## src/rtl/booth_iter_mult_if.sv

```systemverilog
// Operand/result handshake bundle for booth_iter_mult.
// The master drives operands and out_ready; the slave (the multiplier) returns the product.
interface booth_iter_mult_if #(
    parameter int W = 16
);
    localparam int DW = $clog2(W / 2) + 1;

    logic              in_valid;
    logic              in_ready;
    logic [W-1:0]      a;
    logic [W-1:0]      b;
    logic              out_valid;
    logic              out_ready;
    logic [2*W-1:0]    product;
    logic [DW-1:0]     digits;
    logic              busy;

    modport master (
        output in_valid, a, b, out_ready,
        input  in_ready, out_valid, product, digits, busy
    );

    modport slave (
        input  in_valid, a, b, out_ready,
        output in_ready, out_valid, product, digits, busy
    );
endinterface

```

## src/rtl/booth_iter_mult.sv

```systemverilog
// Iterative radix-4 Booth multiplier: one Booth digit of the signed operand a per RUN cycle.
// Optional macro BOOTH_EARLY_TERM_EN stops RUN once the remaining digits of a are all zero.

// Radix-4 Booth partial-product generator. pp is W+1 bits so that 2*b and -2*b of the
// most negative b stay exact; a negative digit is returned as ~|x| with cpl=1.
module booth_pp #(
    parameter int W    = 16,
    parameter bit PIPE = 1'b0
) (
    input  logic         clk,
    input  logic         rst,
    input  logic [2:0]   booth_bits,
    input  logic [W-1:0] b,
    output logic [W:0]   pp,
    output logic         cpl
);
    logic [W:0] pp_c;
    logic       cpl_c;
    logic [W:0] pp_q;
    logic       cpl_q;
    logic [W:0] b_x1;
    logic [W:0] b_x2;

    assign b_x1 = {b[W-1], b};
    assign b_x2 = {b, 1'b0};

    always_comb begin
        // NOTE: every output gets a default before the case, so no latch can be inferred.
        pp_c  = '0;
        cpl_c = 1'b0;
        case (booth_bits)
            3'b001, 3'b010: pp_c = b_x1;
            3'b011:         pp_c = b_x2;
            3'b100: begin
                pp_c  = ~b_x2;
                cpl_c = 1'b1;
            end
            3'b101, 3'b110: begin
                pp_c  = ~b_x1;
                cpl_c = 1'b1;
            end
            default: ;
        endcase
    end

    always_ff @(posedge clk or posedge rst) begin
        // NOTE: sequential state uses non-blocking assignments so all registers update together.
        if (rst) begin
            pp_q  <= '0;
            cpl_q <= 1'b0;
        end else begin
            pp_q  <= pp_c;
            cpl_q <= cpl_c;
        end
    end

    assign pp  = PIPE ? pp_q  : pp_c;
    assign cpl = PIPE ? cpl_q : cpl_c;
endmodule

module booth_iter_mult #(
    parameter int W = 16
) (
    input  logic             clk,
    input  logic             rst,
    booth_iter_mult_if.slave bus
);
    localparam int ND = W / 2;
    localparam int IW = $clog2(ND);
    localparam int DW = IW + 1;

    typedef enum logic [1:0] {
        IDLE,
        RUN,
        DONE
    } state_t;

    state_t         state;
    state_t         state_next;
    logic [W-1:0]   a_reg;
    logic [W-1:0]   b_reg;
    logic [2*W-1:0] acc;
    logic [2*W-1:0] acc_next;
    logic [IW-1:0]  idx;
    logic [2*W-1:0] product_q;
    logic [DW-1:0]  digits_q;

    logic [W:0]     a_ext;
    logic [2:0]     booth_bits;
    logic [W:0]     pp;
    logic           cpl;
    logic [2*W-1:0] term;
    logic           last_digit;

    // a[-1] is the implicit zero below the LSB.
    assign a_ext      = {a_reg, 1'b0};
    assign booth_bits = a_ext[{idx, 1'b0} +: 3];

    booth_pp #(
        .W   (W),
        .PIPE(1'b0)
    ) u_pp (
        .clk       (clk),
        .rst       (rst),
        .booth_bits(booth_bits),
        .b         (b_reg),
        .pp        (pp),
        .cpl       (cpl)
    );

    // Digit i has weight 4^i; everything wraps modulo 2^(2W).
    assign term     = {{(W-1){pp[W]}}, pp} + {{(2*W-1){1'b0}}, cpl};
    assign acc_next = acc + (term << {idx, 1'b0});

`ifdef BOOTH_EARLY_TERM_EN
    logic [W-1:0] hi_bits;

    // Remaining digits are zero once a[W-1:2i+1] is pure sign extension.
    assign hi_bits    = W'($signed(a_reg) >>> {idx, 1'b1});
    assign last_digit = (hi_bits == '0) || (&hi_bits);
`else
    assign last_digit = (idx == IW'(ND - 1));
`endif

    always_ff @(posedge clk or posedge rst) begin
        if (rst) state <= IDLE;
        else     state <= state_next;
    end

    always_comb begin
        state_next = state;
        case (state)
            IDLE:    if (bus.in_valid)  state_next = RUN;
            RUN:     if (last_digit)    state_next = DONE;
            DONE:    if (bus.out_ready) state_next = IDLE;
            default: state_next = IDLE;
        endcase
    end

    always_ff @(posedge clk or posedge rst) begin
        if (rst) begin
            a_reg     <= '0;
            b_reg     <= '0;
            acc       <= '0;
            idx       <= '0;
            product_q <= '0;
            digits_q  <= '0;
        end else begin
            case (state)
                IDLE: begin
                    if (bus.in_valid) begin
                        a_reg <= bus.a;
                        b_reg <= bus.b;
                        acc   <= '0;
                        idx   <= '0;
                    end
                end
                RUN: begin
                    acc <= acc_next;
                    idx <= idx + 1'b1;
                    if (last_digit) begin
                        product_q <= acc_next;
                        digits_q  <= DW'(idx) + 1'b1;
                    end
                end
                default: ;
            endcase
        end
    end

    assign bus.in_ready  = (state == IDLE);
    assign bus.out_valid = (state == DONE);
    assign bus.busy      = (state != IDLE);
    assign bus.product   = product_q;
    assign bus.digits    = digits_q;
endmodule

```

## src/flat_wrapper.sv

```systemverilog
// flat-port wrapper written by rule: the top's interface ports become plain ports
module booth_iter_mult_flat 
#(
    parameter int W = 16
)
  (clk, rst, bus_in_valid, bus_a, bus_b, bus_out_ready, bus_in_ready, bus_out_valid, bus_product, bus_digits, bus_busy);
  booth_iter_mult_if #(.W(W)) bus_i ();
  input  logic clk;
  input  logic rst;
  input wire logic [$bits(bus_i.in_valid)-1:0] bus_in_valid;
  input wire logic [$bits(bus_i.a)-1:0] bus_a;
  input wire logic [$bits(bus_i.b)-1:0] bus_b;
  input wire logic [$bits(bus_i.out_ready)-1:0] bus_out_ready;
  output wire logic [$bits(bus_i.in_ready)-1:0] bus_in_ready;
  output wire logic [$bits(bus_i.out_valid)-1:0] bus_out_valid;
  output wire logic [$bits(bus_i.product)-1:0] bus_product;
  output wire logic [$bits(bus_i.digits)-1:0] bus_digits;
  output wire logic [$bits(bus_i.busy)-1:0] bus_busy;
  assign bus_i.in_valid = bus_in_valid;
  assign bus_i.a = bus_a;
  assign bus_i.b = bus_b;
  assign bus_i.out_ready = bus_out_ready;
  assign bus_in_ready = bus_i.in_ready;
  assign bus_out_valid = bus_i.out_valid;
  assign bus_product = bus_i.product;
  assign bus_digits = bus_i.digits;
  assign bus_busy = bus_i.busy;
  booth_iter_mult #(.W(W)) u_core (.clk(clk), .rst(rst), .bus(bus_i));
endmodule
```

## config.mk

```make
export PLATFORM = ihp-sg13g2
export DESIGN_NAME = booth_iter_mult_flat
export DESIGN_NICKNAME = d
export VERILOG_FILES = /design/src/rtl/booth_iter_mult_if.sv /design/src/rtl/booth_iter_mult.sv /design/src/flat_wrapper.sv
export SDC_FILE = /design/constraint.sdc
export NUM_CORES = 1
export LEC_CHECK = 0
export BUFFER_PORTS_ARGS = -buffer_cell sg13g2_buf_2
export CORE_ASPECT_RATIO = 0.5
export CORE_UTILIZATION = 34
export DETAILED_ROUTE_END_ITERATION = 6
export PLACE_DENSITY = 0.52
export SLEW_MARGIN = 20
export SYNTH_ARGS = -nofsm -noshare
export SYNTH_HDL_FRONTEND = slang
export SYNTH_HIERARCHICAL = 1
export SYNTH_SLANG_ARGS = --single-unit
```

## constraint.sdc

```tcl
create_clock -name clk -period 10.9 [get_ports clk]
set_clock_uncertainty 0.1 [all_clocks]
set_input_delay 0.545 -clock clk [delete_from_list [all_inputs] [get_ports clk]]
set_output_delay 0.545 -clock clk [all_outputs]
set_load 0.05 [all_outputs]
```

==> run metrics, run 1 <==
Slew Limit Fails=0; vias in the first global route=8257; register area share after synthesis=32.2%; library cells used by synthesis=37; Max Freq=189 MHz; failing checks=max-fanout violations; Fill cells=around 3000; Critical Path, Cell by Cell=buf_1 > mux2_1 > mux4_1 > xnor2_1 > o21ai_1 > and4_1 > buf_1 > buf_1 > buf_1 > nand4_1 > a221oi_1 > a22oi_1 > o21ai_1 > a21oi_1 > o21ai_1 > a21o_1 > nand3_1 > a22oi_1 > nand4_1 > a21o_1 > and4_1 > nor4_2 > o21ai_1 > mux2_1; grt ovf=0; Metal2 WL=16100 um; Reg-to-Reg Start=u_core/idx[1]; RSZ-0062 raised after global routing=no; Req. time, crit path=~11 ns; WL Metal3=17700 um; io pins=75; Post-Synthesis Cells=between 1000 and 1500; setup TNS=0 ns; total number of vias=8038; TritonCTS Buffers=17; 1st-iter DRT viols=about 350; CP top delay family=compound AO/OA/AOI/OAI gates; slowest stage cell, crit path=o21ai_1; R2R Path End=u_core/acc[30]; Syn Std Cell Area=between 15000 and 20000 um2; GP Congestion=between 0.4 and 0.5; Synth Area per Inst=14.2 um2; # setup viols final=0; Critical Path Stages=24; All-Layer GR Usage=7.06%; ANT nets after route=0; Hold Path Class=reg2reg; pins over their fanout limit=1; largest net degree at the start of global routing=17; Hold Path Origin=u_core/bus.digits[1]; post_cts resized=0; Final Hold Violating Endpoints=0; Worst Path Max Fanout=8; Slew @ Worst Pin=0.648 ns; Port Buffer Count=74; CTS max path bufs=2; hold path depth=1; first-pass iteration count of the detailed router=5; commonest non-fill, non-tap cell in the layout=o21ai_1; FF-to-FF setup slack=5.62 ns; clock latency on the worst-skew pair=roughly 0.22 ns; DRC=0; synth warn=5; initial antenna violation count=0; n_diodes=0; Die Y=188 um; Final min period=5.28 ns; Post-CTS Repair Setup Buffers=0; worst reg-to-reg path cell count=24; Rows=40; Max Cap Viol=0; layout net count=1237; die area=between 60000 and 70000 um2; FF+latch count, synth=around 110; tap cells=0; die width=341 um; Slew headroom=74.2%; Setup CP Type=reg2reg; share of layout cells above drive strength 1=8.96%; Avg WL per Cell=28.8 um; Worst setup startpoint=u_core/idx[1]; DR WL Metal4=between 900 and 1000 um; first-pass GRT wire length=54500 um; CTS Hold Buffers Added=0; core footprint=around 46000 um2; Clock Sinks=105; CTS root buf=buf_16; run status=finished with violations; commonest non-fill, non-tap cells in the layout=o21ai_1 (134), nand2_1 (128), dfrbpq_1 (105); CTS tree=built; syn nets=~1200; wirelength, routed=34800 um; Via density=6.67; htree depth=4; Clock Pin Slew Worst Setup and Hold Paths=0.03 ns; worst path bufs/invs=4; Critical Path Start Type=flip-flop; Initial Util=34.5%; Critical Path AT=5.29 ns; area grow syn2layout=5.80%; Final period util=48.4%; DP HPWL=between 20000 and 30000 um; slowest stage delay, CP=0.37 ns; worst setup path endpoint=u_core/acc[30]; CP Capture Type=flip-flop
[metrics by stage]
stage	hold WS (ns)	setup WS, ns	area [um2]	instances	util, %
6_report	0.171	5.62	16900	1206	36.5
3_5_place_dp	0.168	5.65	16100	1182	34.8
4_1_cts	0.177	5.64	16900	1206	36.5
5_1_grt	0.187	5.12	16900	1206	36.5
2_1_floorplan	0.163	6.27	16000	1127	-
3_3_place_gp	0.167	5.80	16100	1182	34.8
[worst min path at each step]
stage	slack [ns]	to
final	0.17	u_core/bus.digits[1]
after global routing	0.19	u_core/bus.digits[1]
after CTS	0.18	u_core/bus.digits[1]
after detailed placement	0.17	u_core/bus.digits[1]
after global placement	0.17	u_core/bus.digits[1]
after floorplan	0.16	u_core/acc[9]
[cells by family (layout without fill, tap and decap cells)]
group / after synthesis / after routing / synth area share (%)
AO/OA/AOI/OAI: 287 / 287 / 18.3
XOR/XNOR: 58 / 58 / 5.27
buffers and inverters: 150 / 229 / 9.00
flip-flops: 105 / 105 / 32.2
multiplexers: 70 / 70 / 9.21
AND/OR/NAND/NOR: 457 / 457 / 26.0
[final cells by class]
class	instances	area (um2)	share of cell area, %
Multi-Input combinational cell	872	9380	55.6
Sequential cell	105	5140	30.5
Timing Repair Buffer	166	1340	7.93
Clock buffer	17	771	4.57
Inverter	39	214	1.27
Clock inverter	7	38.1	0.226
[synthesized netlist by cell type, drive strengths merged]
library cell	n	area, um2
or3	4	50.8
and4	18	261
o21ai	134	1220
nand2	128	929
mux4	10	381
or4	7	102
or2	11	99.8
inv	39	214
nand2b	20	181
and3	9	114
xnor2	42	610
nand3	31	281
nor2	82	602
a22oi	34	369
mux2	60	1090
a21o	35	445
nand3b	6	76.2
buf	111	1220
nor2b	41	372
nor3	27	281
nor4	16	229
a221oi	22	319
dfrbpq	105	5140
a21oi	62	579
nand4	26	283
and2	31	281
xor2	16	232
[layer usage]
metal / vias to the layer above / part of all wire [%] / track usage (%)
Metal1: 4197 / - / -
Metal2: 3685 / 46 / 14.8
Metal3: 152 / 51 / 13.2
Metal4: 4 / 2.7 / 0.357
Metal5: - / 0.035 / 0
Power of run 1 is not shown: default switching activity piles up to over one toggle a cycle in this logic, so the estimate is an artifact.
==> run 2: changes to the inputs <==
--- a/config.mk
+++ b/config.mk
@@ -9,7 +9,7 @@
 export CORE_ASPECT_RATIO = 0.5
 export CORE_UTILIZATION = 34
 export DETAILED_ROUTE_END_ITERATION = 6
-export PLACE_DENSITY = 0.52
+export PLACE_DENSITY = 0.54
 export SLEW_MARGIN = 20
 export SYNTH_ARGS = -nofsm -noshare
 export SYNTH_HDL_FRONTEND = slang
==> constraint.sdc (replaced) <==
create_clock -name clk -period 4.35 [get_ports clk]
set_clock_uncertainty 0.1 [all_clocks]
set_input_delay 0.2175 -clock clk [delete_from_list [all_inputs] [get_ports clk]]
set_output_delay 0.2175 -clock clk [all_outputs]
set_load 0.05 [all_outputs]
==> run 2 against run 1 <==
Against the previous run: the run still ends with max-fanout violations unresolved; critical path depth unchanged; via count increased by 5.9%; first-iteration DRC count increased by 44%; global-route usage decreased by 0.16 points; routed wire length increased by 1.0%; sequential cell count unchanged; worst setup slack got worse by 5.5 ns; critical path type unchanged.
==> run metrics, run 2 (same netlist as run 1, synthesis figures left out) <==
run status=finished with violations; failing checks=max-fanout violations; Post-DP Area=16500 um2; CP Capture Type=flip-flop; Worst setup startpoint=u_core/idx[1]; initial antenna violation count=0; Critical Path AT=4.23 ns; CTS max path bufs=2; first-pass GRT wire length=53800 um; TritonCTS Buffers=17; largest net degree at the start of global routing=17; die width=about 340 um; Reg-to-Reg Start=u_core/idx[1]; Max Cap Viol=0; Initial Util=34.5%; Final Hold Violating Endpoints=0; Final min period=4.22 ns; Port Buffer Count=74; Clock Sinks=between 100 and 150; layout net count=~1400; commonest non-fill, non-tap cell in the layout=buf_1; slowest stage delay, CP=about 0.30 ns; wirelength, routed=35100 um; Slew headroom=76.5%; htree depth=4; RSZ-0062 raised after global routing=yes; core footprint=between 40000 and 50000 um2; CTS root buf=buf_16; worst path bufs/invs=3; pins over their fanout limit=1; DP HPWL=between 20000 and 30000 um; ANT nets after route=0; GP Congestion=0.467; Hold Path Class=in2reg; io pins=75; die area=64300 um2; n_diodes=0; Fill cells=2945; Slew @ Worst Pin=0.590 ns; Final period util=a little under 100%; 1st-iter DRT viols=496; Hold Path Origin=bus_out_ready; clock latency on the worst-skew pair=0.23 ns; # setup viols final=0; first-pass iteration count of the detailed router=4; area grow syn2layout=13.0%; All-Layer GR Usage=6.90%; tap cells=0; Critical Path Start Type=flip-flop; Slew Limit Fails=0; CP top delay family=simple AND/OR/NAND/NOR gates; vias in the first global route=8423; final instance area=approximately 18000 um2; share of layout cells above drive strength 1=between 10% and 20%; Rows=40; Avg WL per Cell=between 20 and 30 um; slowest stage cell, crit path=mux4_1; Req. time, crit path=4.36 ns; Crit path top cell by count=o21ai_1; Critical Path, Cell by Cell=mux2_1 > mux4_1 > buf_2 > buf_8 > nor2b_1 > nor2_1 > o21ai_1 > and4_1 > buf_1 > and4_2 > mux2_2 > a221oi_1 > a221oi_1 > a22oi_1 > nand4_1 > or2_1 > nor4_2 > o21ai_1 > nand4_1 > a21o_2 > a22oi_1 > nor4_2 > o21ai_1 > mux2_1; DRC=0; commonest non-fill, non-tap cells in the layout=buf_1 (176), o21ai_1 (134), nand2_1 (125); Clock Pin Slew Worst Setup and Hold Paths=~0.030 ns; Max Freq=between 200 and 250 MHz; Die Y=approximately 190 um; total number of vias=about 8500; CTS tree=built; grt ovf=0; Via density=around 6.4; Setup CP Type=reg2reg; FF-to-FF setup slack=0.13 ns; Worst Path Max Fanout=8
[run 2: routing by layer]
metal | routed length (um) | up-vias | part of all wire, % | GRT usage [%]
Metal1 | - | 4432 | - | -
Metal2 | 17400 | 3909 | 49 | 15.2
Metal3 | 16900 | 167 | 48 | 12.6
Metal4 | 829 | 4 | 2.4 | 0
Metal5 | 3 | - | 0.0085 | 0
[run 2: repair_timing]
action	in CTS	in global routing
resized for setup	2	68
pin swaps	0	54
hold buffers	0	0
endpoints found under the setup margin	2	31
setup buffers	0	66
[run 2: cell type report]
type | count | area [um2] | share of cell area, %
Timing Repair Buffer | 285 | 2380 | 13.2
Inverter | 39 | 218 | 1.21
Multi-Input combinational cell | 872 | 9500 | 52.6
Clock buffer | 17 | 771 | 4.27
Sequential cell | 105 | 5150 | 28.5
Clock inverter | 7 | 38.1 | 0.211
[run 2: through the flow]
stage               util (%)  instances  setup TNS, ns  setup WS (ns)  hold WS (ns)
floorplan                  -       1127              0         0.0136         0.163
global placement        35.7       1236              0         0.0791         0.166
detailed placement      35.7       1236        -0.0231        -0.0140         0.168
CTS                     37.4       1260              0         0.0348        0.0209
global route            39.0       1325          -1.42         -0.152        0.0330
finish                  39.0       1325              0          0.126        0.0783
[run 2: worst paths after layout]
check,endpoint,cells after the start
setup / recovery,u_core/acc[30],24
hold / removal,u_core/state[1],3
setup reg to reg,u_core/acc[30],24
hold reg to reg,u_core/bus.digits[2],1
max in group asynchronous,u_core/bus.product[0],6
min in group asynchronous,u_core/a_reg[14],3
[run 2: worst min-delay path: cells and delay by family]
family / cells / cell delay [ns]
buffers and inverters: 1 / 0.05
and+or+nand+nor: 2 / 0.10
Power of run 2 is left out for the same reason.
==> run 3: changes to the inputs <==
==> constraint.sdc (replaced) <==
create_clock -name clk -period 4.35 [get_ports clk]
set_clock_uncertainty 0.1 [all_clocks]
set_input_delay 0 -clock clk [delete_from_list [all_inputs] [get_ports clk]]
set_output_delay 0 -clock clk [all_outputs]
set_load 0.05 [all_outputs]
==> run 3 against run 2 <==
Against the previous run: the run still ends with max-fanout violations unresolved; non-clock buffer count rose by 33; sequential cell count did not move; utilization rose by 1.2 points; clock-buffer cell count did not move; via count rose by 1.6%; worst setup slack improved by 0.020 ns; worst hold slack improved by 0.022 ns; die area did not move; global-route usage barely moved; critical path type unchanged; cell area rose by 3.0%; routed wire length rose by 0.51%; first-iteration DRC count fell by 6.0%.
==> run metrics, run 3 (same netlist as run 1, synthesis figures left out) <==
GP Congestion=0.467; first-pass iteration count of the detailed router=5; die area=64300 um2; # setup viols final=0; Req. time, crit path=4.36 ns; CTS tree=built; setup TNS=0 ns; Rows=40; DP HPWL=27700 um; Port Buffer Count=74; Crit path top cell by count=o21ai_1; Critical Path AT=around 4.2 ns; Slew Limit Fails=0; CP Capture Type=flip-flop; core footprint=46200 um2; Max Cap Viol=0; initial antenna violation count=0; fin cells=1358; Reg area=about 5100 um2; Reg-to-Reg Start=u_core/idx[1]; Worst Path Max Fanout=8; Via density=6.37; Initial Util=34.5%; Final WS setup=0.145 ns; tap cells=0; failing checks=max-fanout violations; Hold Path Origin=bus_in_valid; clock latency on the worst-skew pair=0.23 ns; htree depth=4; commonest non-fill, non-tap cells in the layout=buf_1 (176), o21ai_1 (134), nand2_1 (125); Critical Path Start Type=flip-flop; commonest non-fill, non-tap cell in the layout=buf_1; CTS root buf=buf_16; Clock Pin Slew Worst Setup and Hold Paths=about 0.03 ns; grt ovf=0; Slew headroom=77.1%; 1st-iter DRT viols=466; largest net degree at the start of global routing=17; n_diodes=0; Clock Sinks=105; placed instance count=1236; area of the multi-input gates=9500 um2; total number of vias=between 8000 and 9000; All-Layer GR Usage=6.94%; Final period util=96.7%; RSZ-0062 raised after global routing=yes; slowest stage cell, crit path=mux4_1; area grow syn2layout=16.4%; vias in the first global route=around 8600; pins over their fanout limit=1; share of layout cells above drive strength 1=13.3%; Max Freq=238 MHz; Final Hold Violating Endpoints=0; Die Y=188 um; Setup CP Type=reg2reg; Slew @ Worst Pin=0.573 ns; slowest stage delay, CP=between 0.2 and 0.3 ns; Metal2 WL=17600 um; Final min period=4.20 ns; ANT nets after route=0; DRC=0; Hold Path Class=in2reg; DR WL Metal4=~770 um; Critical Path, Cell by Cell=mux2_1 > mux4_1 > buf_2 > buf_8 > nor2b_1 > nor2_1 > o21ai_1 > and4_1 > buf_1 > and4_2 > mux2_2 > a221oi_1 > a221oi_1 > a22oi_1 > nand4_1 > or2_1 > nor4_2 > o21ai_1 > nand4_1 > a21o_2 > a22oi_1 > nor4_2 > o21ai_1 > mux2_1; run status=finished with violations; first-pass GRT wire length=around 54000 um; layout net count=1389; Worst setup startpoint=u_core/idx[1]; CTS max path bufs=2; WL Metal3=17000 um; io pins=75; Avg WL per Cell=roughly 26 um; dpl ws=-0.0140 ns; die width=341 um; TritonCTS Buffers=17; utilization after layout=40.2%; wirelength, routed=35300 um; Fill cells=2920
## run 3: cell types whose count changed in the layout (fill, tap and decap cells not counted)
cell / previous run / this run
dlygate4sd3_1: 0 / 33
## run 3: per-stage QoR
| step | hold WS (ns) | area, um2 |
|---|---|---|
| finish | 0.101 | 18600 |
| global route | 0.0981 | 18600 |
| CTS | 0.0561 | 17800 |
| detailed placement | 0.0933 | 16500 |
| global placement | 0.0883 | 16500 |
| floorplan | 0.0280 | 16000 |
## run 3: per-layer routing
layer | up-vias | GRT usage, % | part of all wire [%]
Metal5 | - | 0 | 0.0028
Metal2 | 3980 | 15.3 | 50
Metal4 | 2 | 0 | 2.2
Metal3 | 170 | 12.6 | 48
Metal1 | 4498 | - | -
## run 3: repair_timing
action,CTS,global route
endpoints found under the setup margin,2,31
hold buffers,33,0
hold endpoints to repair,33,0
gates resized for setup,2,68
setup buffers,0,66
pin swaps,0,54
## run 3: cell type report
cell class / instances / share of cell area, %
clock buffers: 17 / 4.15
clock inverters: 7 / 0.205
multi-input cells: 872 / 51.1
repair buffers: 318 / 15.7
inverters: 39 / 1.17
flip-flops and latches: 105 / 27.7
## run 3: worst paths after layout
check / cells after the start / slack (ns) / to
setup / recovery: 24 / 0.15 / u_core/acc[30]
hold / removal: 4 / 0.10 / u_core/acc[24]
setup reg to reg: 24 / 0.15 / u_core/acc[30]
hold reg to reg: 1 / 0.17 / u_core/bus.digits[2]
max in group asynchronous: 6 / 3.18 / u_core/bus.product[0]
min in group asynchronous: 3 / 0.12 / u_core/a_reg[14]
## run 3: worst max-delay path: cells and delay by family (launching register included)
| kind | cells | cell delay (ns) |
|---|---|---|
| flip-flops | 1 | 0.22 |
| AO/OA/AOI/OAI | 8 | 1.07 |
| multiplexers | 4 | 0.80 |
| AND/OR/NAND/NOR | 9 | 1.55 |
| buffers and inverters | 3 | 0.33 |
Power of run 3 is left out for the same reason.
